`src/rtl/dram_port_arbiter.sv`:
```
// dram_port_arbiter: shares one DRAM command/data port between NR merge-tree
// readers and a single result writer. One transaction at a time; the owner
// gets a grant pulse, its data strobes routed through, and a done pulse.
`ifndef DRAM_REQ_READ
`define DRAM_REQ_READ  2'b01
`endif
`ifndef DRAM_REQ_WRITE
`define DRAM_REQ_WRITE 2'b10
`endif

module dram_port_arbiter #(
    parameter int NR   = 4,
    parameter int ADRW = 32,
    parameter int BLKW = 32
) (
    input  logic                 CLK,
    input  logic                 RST,
    input  logic [NR-1:0]        R_REQ,
    input  logic [NR*ADRW-1:0]   R_ADR,
    input  logic [NR*BLKW-1:0]   R_BLK,
    output logic [NR-1:0]        R_GNT,
    output logic [NR-1:0]        R_DEN,
    output logic [NR-1:0]        R_DONE,
    input  logic                 W_REQ,
    input  logic [ADRW-1:0]      W_ADR,
    input  logic [BLKW-1:0]      W_BLK,
    output logic                 W_GNT,
    output logic                 W_DEQ,
    output logic                 W_DONE,
    input  logic                 D_BUSY,
    input  logic                 D_W,
    input  logic                 D_DOUTEN,
    output logic [1:0]           D_REQ,
    output logic [ADRW-1:0]      D_INITADR,
    output logic [BLKW-1:0]      D_BLOCKS,
    output logic                 BUSY,
    output logic                 ERR
);
    localparam int IW = $clog2(NR);

    typedef enum logic [1:0] {S_IDLE, S_ISSUE, S_XFER, S_ZERO} state_t;

    state_t          state_q, state_d;
    logic [IW-1:0]   ptr_q, ptr_d;
    logic [IW-1:0]   own_q, own_d;
    logic            wr_q, wr_d;
    logic            last_w_q, last_w_d;
    logic [ADRW-1:0] adr_q, adr_d;
    logic [BLKW-1:0] blk_q, blk_d;
    logic [BLKW-1:0] cnt_q, cnt_d;
    logic [NR-1:0]   rdone_q, rdone_d;
    logic            wdone_q, wdone_d;
    logic            err_q, err_d;

    logic [NR-1:0]   own_oh;
    logic            idle, own_ev, over, route, bad_dir, fin, gnt_cyc;
    logic [BLKW-1:0] cnt_inc;
    logic            rd_hit;
    logic [IW-1:0]   rd_sel, cand;

    // Round-robin search over readers, starting one past the last granted index.
    always_comb begin
        rd_hit = 1'b0;
        rd_sel = '0;
        cand   = '0;
        for (int k = 1; k <= NR; k++) begin
            cand = IW'((int'(ptr_q) + k) % NR);
            if (!rd_hit && R_REQ[cand]) begin
                rd_hit = 1'b1;
                rd_sel = cand;
            end
        end
    end

    // Data-strobe decode: which events belong to the owner, which are violations.
    // Owner events are accepted from ISSUE onward so an early strobe is not lost.
    always_comb begin
        idle    = (state_q == S_IDLE);
        own_oh  = NR'(1) << own_q;
        bad_dir = (D_DOUTEN && (idle || wr_q)) || (D_W && (idle || !wr_q));
        own_ev  = !idle && (wr_q ? D_W : D_DOUTEN);
        over    = own_ev && (cnt_q >= blk_q);
        route   = own_ev && !over;
        cnt_inc = cnt_q + BLKW'(route);
        fin     = (state_q == S_XFER) && (cnt_inc == blk_q) && !D_BUSY;
    end

    // Next-state logic; writer wins unless it just had the port and a reader waits.
    always_comb begin
        state_d  = state_q;
        ptr_d    = ptr_q;
        own_d    = own_q;
        wr_d     = wr_q;
        last_w_d = last_w_q;
        adr_d    = adr_q;
        blk_d    = blk_q;
        cnt_d    = cnt_q;
        rdone_d  = '0;
        wdone_d  = 1'b0;
        err_d    = err_q | bad_dir | over;
        case (state_q)
            S_IDLE: begin
                if (!D_BUSY && (W_REQ || rd_hit)) begin
                    cnt_d = '0;
                    if (W_REQ && !(last_w_q && rd_hit)) begin
                        wr_d     = 1'b1;
                        last_w_d = 1'b1;
                        own_d    = '0;
                        adr_d    = W_ADR;
                        blk_d    = W_BLK;
                    end else begin
                        wr_d     = 1'b0;
                        last_w_d = 1'b0;
                        own_d    = rd_sel;
                        ptr_d    = rd_sel;
                        adr_d    = R_ADR[rd_sel*ADRW +: ADRW];
                        blk_d    = R_BLK[rd_sel*BLKW +: BLKW];
                    end
                    state_d = (blk_d == '0) ? S_ZERO : S_ISSUE;
                end
            end
            S_ISSUE: begin
                cnt_d   = cnt_inc;
                state_d = S_XFER;
            end
            S_XFER: begin
                cnt_d = cnt_inc;
                if (fin) begin
                    state_d = S_IDLE;
                    rdone_d = wr_q ? '0 : own_oh;
                    wdone_d = wr_q;
                end
            end
            S_ZERO: begin
                state_d = S_IDLE;
                rdone_d = wr_q ? '0 : own_oh;
                wdone_d = wr_q;
            end
            default: state_d = S_IDLE;
        endcase
    end

    // State and transaction registers; reset drops any transaction in flight.
    always_ff @(posedge CLK) begin
        if (RST) begin
            state_q  <= S_IDLE;
            ptr_q    <= IW'(NR - 1);
            own_q    <= '0;
            wr_q     <= 1'b0;
            last_w_q <= 1'b0;
            adr_q    <= '0;
            blk_q    <= '0;
            cnt_q    <= '0;
            rdone_q  <= '0;
            wdone_q  <= 1'b0;
            err_q    <= 1'b0;
        end else begin
            state_q  <= state_d;
            ptr_q    <= ptr_d;
            own_q    <= own_d;
            wr_q     <= wr_d;
            last_w_q <= last_w_d;
            adr_q    <= adr_d;
            blk_q    <= blk_d;
            cnt_q    <= cnt_d;
            rdone_q  <= rdone_d;
            wdone_q  <= wdone_d;
            err_q    <= err_d;
        end
    end

    // Output decode: grant in the first busy cycle, command only when blocks > 0.
    always_comb begin
        gnt_cyc   = (state_q == S_ISSUE) || (state_q == S_ZERO);
        R_GNT     = (gnt_cyc && !wr_q) ? own_oh : '0;
        W_GNT     = gnt_cyc && wr_q;
        R_DEN     = (route && !wr_q) ? own_oh : '0;
        W_DEQ     = route && wr_q;
        R_DONE    = rdone_q;
        W_DONE    = wdone_q;
        D_REQ     = (state_q == S_ISSUE) ? (wr_q ? `DRAM_REQ_WRITE : `DRAM_REQ_READ) : 2'b00;
        D_INITADR = (state_q == S_ISSUE || state_q == S_XFER) ? adr_q : '0;
        D_BLOCKS  = (state_q == S_ISSUE || state_q == S_XFER) ? blk_q : '0;
        BUSY      = !idle;
        ERR       = err_q;
    end

endmodule
```
`config.mk`:
```
export PLATFORM = asap7
export DESIGN_NAME = dram_port_arbiter
export DESIGN_NICKNAME = d
export VERILOG_FILES = /design/src/rtl/dram_port_arbiter.sv
export SDC_FILE = /design/constraint.sdc
export NUM_CORES = 1
export LEC_CHECK = 0
export ABC_AREA = 1
export BUFFER_PORTS_ARGS = -buffer_cell BUFx2_ASAP7_75t_R
export CORE_ASPECT_RATIO = 0.8
export CORE_MARGIN = 1
export CORE_UTILIZATION = 54
export CORNER = BC
export DETAILED_ROUTE_END_ITERATION = 8
export PLACE_DENSITY = 0.84
export REMOVE_ABC_BUFFERS = 1
export SYNTH_ARGS = -nofsm -noshare
export SYNTH_HDL_FRONTEND = slang
export SYNTH_SLANG_ARGS = --single-unit
```
`constraint.sdc`:
```
# times in ps, capacitances in fF
create_clock -name CLK -period 730 [get_ports CLK]
set_input_delay 73 -clock CLK [delete_from_list [all_inputs] [get_ports CLK]]
set_output_delay 73 -clock CLK [all_outputs]
set_load 1 [all_outputs]
```
; ---- After elaboration in Yosys (flattened, before gate mapping)
; Index checks and enable logic that the tools add are counted.
[totals]
reg_bits = 109
output_inout_bits = 83
elab_cells = 111
[op_classes]
addsub = 5
magnitude_cmp = 5
n_eq_ne = 6
shift = 3
mux = 40
bitwise = 3
n_reduce_logical = 39
[ops]
columns = cell, n
row1 = $shiftx A128 B8 Y32, 2
row2 = $mux W32, 7
row3 = $pmux W32 S2, 1
row4 = $add A32 B1 Y32, 1
row5 = $eq A32 B32 Y1, 1
row6 = $ge A32 B32 Y1, 1
row7 = $logic_not A32 Y1, 1
row8 = $mux W2, 10
row9 = $logic_and A1 B1 Y1, 17
row10 = $mux W4, 4
row11 = $lt A2 B3 Y1 const B, 4
row12 = $mux W1, 11
row13 = $bmux W1 S2, 4
row14 = $logic_not A1 Y1, 8
row15 = $pmux W2 S4, 1
row16 = $pmux W4 S2, 1
row17 = $logic_or A1 B1 Y1, 6
row18 = $reduce_and A2 Y1, 3
row19 = $add A2 B1 Y2 const B, 2
row20 = $add A2 B2 Y2 const B, 2
row21 = $eq A2 B2 Y1 const B, 2
row22 = $shl A1 B2 Y4 const A, 1
row23 = $reduce_and A3 Y1, 1
row24 = $eq A2 B1 Y1 const B, 1
row25 = 8 further kinds, 9

; ---- Depth between registers and ports, before layout
; Gate-level depths: netlist of run 1.
[depth]
depth_word = 23
depth_mapped = 23
mapped_depth_nobuf = 21

; ---- Least setup slack after synthesis of run 1
; No wires, ideal clock.
[synth_path]
path_type = register to register
from = reg blk_q[9]
to = reg rdone_q[0] (netlist: R_DONE[0])
setup_ps = 12.9
t_arrival_ps = 343.4
path_slack_ps = 373.8
stages_incl_launch_ff = 20
n_path_buf = 0
cell_sequence = DFFHQNx1 > INVx1 > NOR2x1 > NOR2x1 > NAND2x1 > NOR2x1 > NAND2x2 > INVx2 > AOI21x1 > OAI21x1 > NOR3x2 > NAND3x2 > NOR2x2 > XOR2x2 > NAND2x1 > NOR2x1 > NAND2x2 > NOR3x1 > AOI21x1 > NOR3x1
[synth_via]
elab_chain_len = 10
[synth_rtl]
columns = element, line
row1 = start: declaration, 49  ; logic [BLKW-1:0] blk_q, blk_d;
row2 = start signal: assignment, 164  ; blk_q <= blk_d;
row3 = $ge A32 B32 Y1, 82  ; over = own_ev && (cnt_q >= blk_q);
row4 = $logic_and A1 B1 Y1, 82
row5 = $logic_not A1 Y1, 83  ; route = own_ev && !over;
row6 = $logic_and A1 B1 Y1, 83
row7 = $add A32 B1 Y32, 84  ; cnt_inc = cnt_q + BLKW'(route);
row8 = $eq A32 B32 Y1 *, 85  ; fin = (state_q == S_XFER) && (cnt_inc == blk_q) && !D_BUSY;
row9 = $logic_and A1 B1 Y1 * (2 in a row), 85
row10 = $mux W4 *, 128  ; if (fin) begin
row11 = $pmux W4 S2 *, 101  ; case (state_q)
row12 = end signal: assignment, 166  ; rdone_q <= rdone_d;
row13 = end: declaration, 51  ; logic [NR-1:0] rdone_q, rdone_d;
; Mark *: on every way between the ends. The rest lies on a longest branch, timed or not.
; A chain may end at the register's enable or synchronous reset.

; ---- Worst setup path in the final report of run 1
[layout_path]
from = reg ptr_q[0]
to = reg state_q[1]
[layout_via]
elab_chain_len = 23
elab_cells_between_ends = 41
[layout_rtl]
columns = element, line
row1 = start: declaration, 44  ; logic [IW-1:0] ptr_q, ptr_d;
row2 = start signal: assignment, 147  ; ptr_q <= IW'(NR - 1);
row3 = start signal: assignment, 159  ; ptr_q <= ptr_d;
row4 = branches (longest 23 deep; another with $add A2 B1 Y2), n/a
row5 = end signal: assignment, 158  ; state_q <= state_d;
row6 = end: declaration, 43  ; state_t state_q, state_d;
; Several ways; the timed one is not identified. The select of a mux whose other input is x is not followed.

==> reports/results.ini, run 1 <==
[logic_synthesis]
synth_top_flop_cell=DFFHQNx1
synth-simple-area-share=0.319
yosys.area_share.adder=0
synthTopCellsByCount=NOR2x1, INVx1, OAI21x1, NAND2x1, DFFHQNx1
synth_area_per_cell_um2=0.110
syn-instance-count=1562
synth.most_common_cell=NOR2x1
ys_seq_area_frac=0.185
synth_async_sr_flop_share=0
ys_types=37
syn_area_um2=172
synth_comb_area_leader=compound AO/OA/AOI/OAI gates
synth_compound_area_frac=0.340
yosysWarnings=1
synth_top_area_frac=0.185
yosys.area.top_type=DFFHQNx1
synth.area.top_cells=DFFHQNx1, NOR2x1, OAI21x1
synthXorXnorAreaFrac=0.0497
ys_ff_latch=109

[floorplanning]
std_cell_rows=58
core_region_area_um2=312
pin_count=413
fp.dieW_um=22.0
initial_core_util=0.552
dieHeight_um=18.0
fp.dieArea_um2=395

[timing]
timing.final.crit_share=0.715
fmax_mhz=1910
skew_ps=5.84
setup_slack_ps=208
slew_headroom=0.0775
setup-violations-final=0
final.setup.tns_ps=0
rsz0062_at_grt=no
slew_viol_final=0
period_needed_ps=522
finalHoldViolations=0
hold_ws_ps=34.4
worst_pin_slew_ps=295

[critical_path]
slowest_stage=DFFHQNx1
cpPeakStageDelay_ps=67
setup.worst_path.start=ptr_q[0]
reg2reg_setup_slack_ps=208
cp.buffers_inverters=4
cp.arrival_ps=565
crit_cells=20
reg2reg_depth=20
r2r-start=ptr_q[0]
end_kind=flop
worst_setup_path_start_kind=flop
crit_family=simple AND/OR/NAND/NOR gates
required_ps=772
criticalPathCategory=flop to flop
crit_fanout=90
worstPathCellList=INVx1 > NAND2x1 > AO21x1 > OA21x2 > INVx1 > NAND2x1 > NAND2x1 > NOR2x1 > NOR2x2 > BUFx6f > BUFx16f > OA21x2 > OA21x2 > NOR2x1 > AOI22x1 > NOR2x1 > NAND2x1 > NOR2x1 > AOI21x1 > AOI21x1

[route]
num_vias=15000
wirelength_mm=4.65
wl_per_cell_um=2.33
vias_per_cell=7.48
postRouteAntennaNets=0
drc=0
drtIter0Drc=257
dr.pass1.iters=4

[clocking]
clock_path_buffers=2
postCtsSetupBuffers=0
cts_resized=0
insertion_delay_ps=54
numClockSinks=109
cts_buffers=9
htree_levels=3
cts_hold_buf=0
cts_tree=done
root_buffer=BUFx4
path_clk_slew_ps=28

[min_path]
hp-class=input port to flop
hp-start=RST
hold_depth=2

[place]
dp_slack_ps=264
gp_congestion=0.612
dp_hpwl_mm=3.71
io_buffer_count=412
place_area_um2=198

[cells_and_area]
utilization=0.642
drive_above_1_share=0.415
n_antenna_cell=0
nets=2211
design_area_um2=200
area_growth_pct=16.3
fillers=1690

[pwr]
power_density_mw_per_mm2=5580
leakage_nw=125
vdd_drop_max_uv=3840

[run]
drv_cap=0

[global_route]
grt.overflow.total=0
grt_first_pass_wirelength_mm=7.04
grt_util_all_layers=0.138
grt_max_degree=111
grt_pass1_vias=14100

[outcome]
status=finished clean

state kept, by name (all words and copies together), names as in the netlist:
name and flops:
R_DONE 4, state_q 2, last_w_q 1, blk_q 32, ERR 1, W_DONE 1
ptr_q 2, cnt_q 32, own_q 2, adr_q 32
kinds of logic after synthesis:
kind of cell    Yosys count
compound gates          516
buf+inv                 314
xor+xnor                 53
simple gates            570
flops                   109
power by group:
group / leakage, nW / total (W) / switching, W / internal (W)
Sequential: 17.8 / 0.000296 / 0.0000363 / 0.000260
Combinational: 105 / 0.000680 / 0.000361 / 0.000319
Clock: 1.55 / 0.000141 / 0.0000864 / 0.0000551
Total: 125 / 0.00112 / 0.000484 / 0.000634
final timing paths:
kind | end
setup / recovery | state_q[1]
hold / removal | cnt_q[27]
setup reg to reg | state_q[1]
hold reg to reg | ERR
per-stage QoR:
step                cells  power, W
global route         2001   0.00115
finish               2001   0.00112
floorplan            1446  0.000922
CTS                  2000   0.00110
detailed placement   1985  0.000966
global placement     1985  0.000958
area by class of cell:
cell class | instances | area (µm²) | share of cell area
Multi-Input combinational cell | 1139 | 122 | 0.610
Tap cell | 116 | 3.38 | 0.0169
Timing Repair Buffer | 424 | 31.5 | 0.157
Clock buffer | 11 | 1.43 | 0.00714
Inverter | 198 | 9.04 | 0.0452
Clock inverter | 4 | 0.860 | 0.00430
Sequential cell | 109 | 31.8 | 0.159
cells in the final DEF, fill, tap and decap left out, types with 27 or more instances in the layout:
master	n
AO22x1	56
AND2x2	83
OAI22x1	27
OR2x2	54
BUFx2	413
NOR2x1	204
AND3x1	29
DFFHQNx1	109
OA21x2	87
AOI21x1	68
NAND2x1	126
OAI21x1	152
INVx1	181
AO21x1	77
layer usage:
metal / up-vias / GRT usage / routed length [µm] / share of wire
M4: 291 / 0.0553 / 655 / 0.14
M1: 5756 / - / - / -
M3: 1188 / 0.252 / 2020 / 0.43
M5: 2 / 0.0494 / 303 / 0.065
M6: 0 / 0 / 0 / 0
M7: - / 0 / 0 / 0
M2: 7735 / 0.323 / 1670 / 0.36
Power figures use the tool's default switching activity.
==> run 2: changes to the inputs <==
--- a/config.mk
+++ b/config.mk
@@ -9,10 +9,10 @@
 export BUFFER_PORTS_ARGS = -buffer_cell BUFx2_ASAP7_75t_R
 export CORE_ASPECT_RATIO = 0.8
 export CORE_MARGIN = 1
-export CORE_UTILIZATION = 54
+export CORE_UTILIZATION = 49
 export CORNER = BC
 export DETAILED_ROUTE_END_ITERATION = 8
-export PLACE_DENSITY = 0.84
+export PLACE_DENSITY = 0.8
 export REMOVE_ABC_BUFFERS = 1
 export SYNTH_ARGS = -nofsm -noshare
 export SYNTH_HDL_FRONTEND = slang
==> constraint.sdc (replaced) <==
# times in ps, capacitances in fF
create_clock -name CLK -period 470 [get_ports CLK]
set_input_delay 47 -clock CLK [delete_from_list [all_inputs] [get_ports CLK]]
set_output_delay 47 -clock CLK [all_outputs]
set_load 1 [all_outputs]
==> reports/results.ini, run 2 (synthesized netlist as in run 1, its figures left out) <==
[cells_and_area]
area_growth_pct=17.4
drive_above_1_share=0.420
n_antenna_cell=0
nets=2227
utilization=0.587
layout_commonest_cell=BUFx2
reg_top3=adr_q x32, blk_q x32, cnt_q x32
final_cell_mix=BUFx2, NOR2x1, INVx1, OAI21x1, NAND2x1

[place]
dp_slack_ps=55.7
dp_hpwl_mm=3.79
gp_congestion=0.606
io_buffer_count=412

[route]
wirelength_mm=4.70
wl_per_cell_um=2.32
postRouteAntennaNets=0
dr.pass1.iters=4
num_vias=14900
vias_per_cell=7.38
drtIter0Drc=313
drc=0

[clocking]
insertion_delay_ps=54
cts_resized=0
cts_buffers=9
cts_tree=done
postCtsSetupBuffers=0
numClockSinks=109
clock_path_buffers=2
root_buffer=BUFx4
cts_hold_buf=0
path_clk_slew_ps=23
htree_levels=3

[critical_path]
required_ps=512
timing.critical_path.mode_cell=NAND2x1
worst_setup_path_start_kind=flop
crit_fanout=42
cpPeakStageDelay_ps=65
r2r-start=ptr_q[0]
criticalPathCategory=flop to flop
cp.arrival_ps=459
cp.buffers_inverters=4
setup.worst_path.start=ptr_q[0]
worstPathCellList=INVx1 > NAND2x1 > AO21x1 > OA21x2 > INVx1 > NAND2x1 > INVx1 > AOI21x1 > NAND2x1 > NOR2x2 > BUFx6f > NOR2x1 > OA21x2 > OAI21x1 > NAND2x1 > NOR2x1 > NAND2x1 > NOR3x1 > AOI21x1 > AOI21x1
slowest_stage=DFFHQNx1
end_kind=flop
crit_family=simple AND/OR/NAND/NOR gates

[timing]
setup-violations-final=0
setup_slack_ps=53.0
final.setup.tns_ps=0
rsz0062_at_grt=no
slew_headroom=0.449
worst_pin_slew_ps=176
skew_ps=5.94
finalHoldViolations=0
fmax_mhz=2400
period_needed_ps=417
slew_viol_final=0
timing.final.crit_share=0.887
hold_ws_ps=10.8

[floorplanning]
initial_core_util=0.500
fp.dieW_um=23.0
dieHeight_um=18.8
core_region_area_um2=344
fp.dieArea_um2=431
pin_count=413
std_cell_rows=61

[pwr]
leakage_nw=126
power_density_mw_per_mm2=8600
fin_total_pwr_w=0.00174
vdd_drop_max_uv=3360

[global_route]
grt.overflow.total=0
grt_first_pass_wirelength_mm=7.15
grt_pass1_vias=14100
grt_util_all_layers=0.129
grt_max_degree=71

[min_path]
hp-start=RST
hp-class=input port to flop

[run]
drv_cap=0

[outcome]
status=finished clean

-- run 2: cell count changes in the layout (fill, tap and decap cells not counted), moves of 2 or more --
cell	previous run	this run
BUFx12	0	2
BUFx3	8	18
BUFx4f	0	2
BUFx6f	3	10
-- run 2: through the flow --
| stage | area (µm²) | instances |
|---|---|---|
| 3_3_place_gp | 200 | 2008 |
| 3_5_place_dp | 200 | 2008 |
| 5_1_grt | 202 | 2024 |
| 2_1_floorplan | 163 | 1446 |
| 4_1_cts | 202 | 2024 |
| 6_report | 202 | 2024 |
-- run 2: power breakdown --
part	switching (W)	total [W]	internal, W
logic	0.000570	0.00103	0.000465
registers	0.0000547	0.000459	0.000404
clock network	0.000127	0.000244	0.000116
-- run 2: worst paths after layout --
kind / to / slack [ps] / cells past startpoint
worst max-delay path: state_q[1] / 53 / 20
worst min-delay path: cnt_q[27] / 11 / 2
worst max register to register: state_q[1] / 53 / 20
worst min register to register: ERR / 46 / 2
-- run 2: area by class of cell --
cell class                 count  area (µm²)
clock buffer                  14        2.06
timing repair buffer         440        33.1
clock inverter                 2       0.394
multi-input combinational   1139         122
fill                        1892         142
tap                          122        3.56
sequential                   109        31.8
inverter                     198        9.04
-- run 2: metal layers --
layer	wire length (µm)	track usage
M6	0	0
M2	1770	0.307
M4	646	0.0517
M3	1960	0.232
M5	317	0.0422
M7	0	0
-- run 2: worst register-to-register path: cells and delay by family (launching register included) --
kind                   cells  stage delay (ps)
AND/OR/NAND/NOR            9              174
flip-flops                 1               65
buffers and inverters      4               70
AO/OA/AOI/OAI              7               98
==> run 3: changes to the inputs <==
--- a/config.mk
+++ b/config.mk
@@ -6,13 +6,13 @@
 export NUM_CORES = 1
 export LEC_CHECK = 0
 export ABC_AREA = 1
-export BUFFER_PORTS_ARGS = -buffer_cell BUFx2_ASAP7_75t_R
 export CORE_ASPECT_RATIO = 0.8
-export CORE_MARGIN = 1
-export CORE_UTILIZATION = 49
+export CORE_MARGIN = 1.5
+export CORE_UTILIZATION = 54
 export CORNER = BC
 export DETAILED_ROUTE_END_ITERATION = 8
-export PLACE_DENSITY = 0.8
+export DONT_BUFFER_PORTS = 1
+export PLACE_DENSITY = 0.74
 export REMOVE_ABC_BUFFERS = 1
 export SYNTH_ARGS = -nofsm -noshare
 export SYNTH_HDL_FRONTEND = slang
==> reports/results.ini, run 3 (synthesized netlist as in run 1, its figures left out) <==
[outcome]
status=finished clean

[clocking]
numClockSinks=109
insertion_delay_ps=56
cts_resized=0
cts_buffers=9
cts_tree=done
clock_path_buffers=2
path_clk_slew_ps=29
root_buffer=BUFx4
htree_levels=3

[route]
routed-wl-m3_mm=1.81
drtIter0Drc=259
wl_per_cell_um=2.84
wirelength_mm=4.58
num_vias=13200
top_layer=M6
vias_per_cell=8.20
dr.pass1.iters=4
postRouteAntennaNets=0
drt-m2-wl_mm=1.66
dr_wl_m4_um=737
drc=0

[place]
io_buffer_count=0
dp_hpwl_mm=3.75
gp_congestion=0.601

[min_path]
hp-start=W_ADR[27]
hp-class=input port to flop

[global_route]
grt_max_degree=57
grt.overflow.total=0
grt_first_pass_wirelength_mm=6.81
grt_util_all_layers=0.122
grt_pass1_vias=12000

[pwr]
power_density_mw_per_mm2=9610
fin_total_pwr_w=0.00165
leakage_nw=107
vdd_drop_max_uv=2660

[critical_path]
reg2reg_depth=20
r2r-start=ptr_q[0]
setup.worst_path.start=ptr_q[0]
reg2reg_setup_slack_ps=48
worst_setup_path_start_kind=flop
crit_fanout=50
required_ps=525
cp.arrival_ps=477
reg2reg_to=state_q[1]
crit_end=state_q[1]
end_kind=flop
criticalPathCategory=flop to flop

[cells_and_area]
drive_above_1_share=0.262
n_antenna_cell=0
final_cell_mix=NOR2x1, INVx1, OAI21x1, NAND2x1, DFFHQNx1
nets=1819
layout_commonest_cell=NOR2x1
area_growth_pct=0.0174
reg_top3=adr_q x32, blk_q x32, cnt_q x32

[floorplanning]
dieHeight_um=19.0
fp.dieArea_um2=436
pin_count=413
initial_core_util=0.552
fp.dieW_um=23.0
core_region_area_um2=312
std_cell_rows=58

[timing]
skew_ps=6.69
setup-violations-final=0
rsz0062_at_grt=no
hold_ws_ps=3.71
final.setup.tns_ps=0
timing.final.crit_share=0.898
slew_viol_final=0
fmax_mhz=2370
finalHoldViolations=0
worst_pin_slew_ps=195
period_needed_ps=422
slew_headroom=0.391

[run]
drv_cap=0

-- run 3: changes by cell type in the layout (fill, tap and decap cells not counted), moves of 2 or more --
cell,previous run,this run
BUFx3,18,22
CKINVDCx6p67,0,2
BUFx2,412,2
BUFx4f,2,0
BUFx6f,10,8
-- run 3: repair_timing --
item                      in CTS  in global routing
hold endpoints to repair       3                  1
hold buffers                   1                  1
setup buffers                  0                  0
-- run 3: worst min path at each step --
stage | to | slack (ps) | cells after the start
floorplan | cnt_q[27] | 42 | 1
global placement | cnt_q[27] | 44 | 1
detailed placement | cnt_q[27] | 44 | 1
CTS | state_q[1] | 1 | 2
global route | adr_q[23] | 1 | 2
finish | adr_q[27] | 4 | 2
-- run 3: critical path: stages (launching register included) --
cell and delay, ps:
DFFHQNx1 66, INVx1 26, NAND2x1 15, AO21x1 14, OA21x2 19, INVx1 9
NAND2x1 12, INVx1 9, AOI21x1 10, NAND2x1 11, NOR2x2 14, BUFx6f 21
OAI21x1 23, OAI21x1 14, OAI21x1 14, NAND2x1 15, NOR2x1 12, NAND2x1 14
NOR3x1 19, AOI21x1 11, AOI21x1 8
-- run 3: area by class of cell --
type / count / area (µm²)
repair buffers: 32 / 3.24
well taps: 116 / 3.38
clock buffers: 11 / 1.59
inverters: 198 / 9.04
flip-flops and latches: 109 / 31.8
multi-input cells: 1139 / 122
fillers: 1643 / 140
clock inverters: 5 / 0.991
-- run 3: power breakdown --
part           internal (W)  switching, W
registers          0.000404     0.0000531
clock network     0.0000996      0.000140
logic              0.000414      0.000544
total              0.000918      0.000737
-- run 3: metal layers --
layer | track usage | vias to the layer above
M1 | - | 4973
M2 | 0.274 | 6857
M3 | 0.202 | 1097
M4 | 0.0768 | 267
M5 | 0.0542 | 4
M6 | 0 | 0
M7 | 0 | -
-- run 3: per-stage QoR --
stage / setup slack, ps / util / instances / area (µm²)
final: 48.2 / 0.552 / 1610 / 172
after global routing: 39.5 / 0.552 / 1610 / 172
after CTS: 61.6 / 0.552 / 1609 / 172
after detailed placement: 59.4 / 0.543 / 1592 / 170
after global placement: 64.2 / 0.543 / 1592 / 170
after floorplan: -664 / - / 1446 / 163
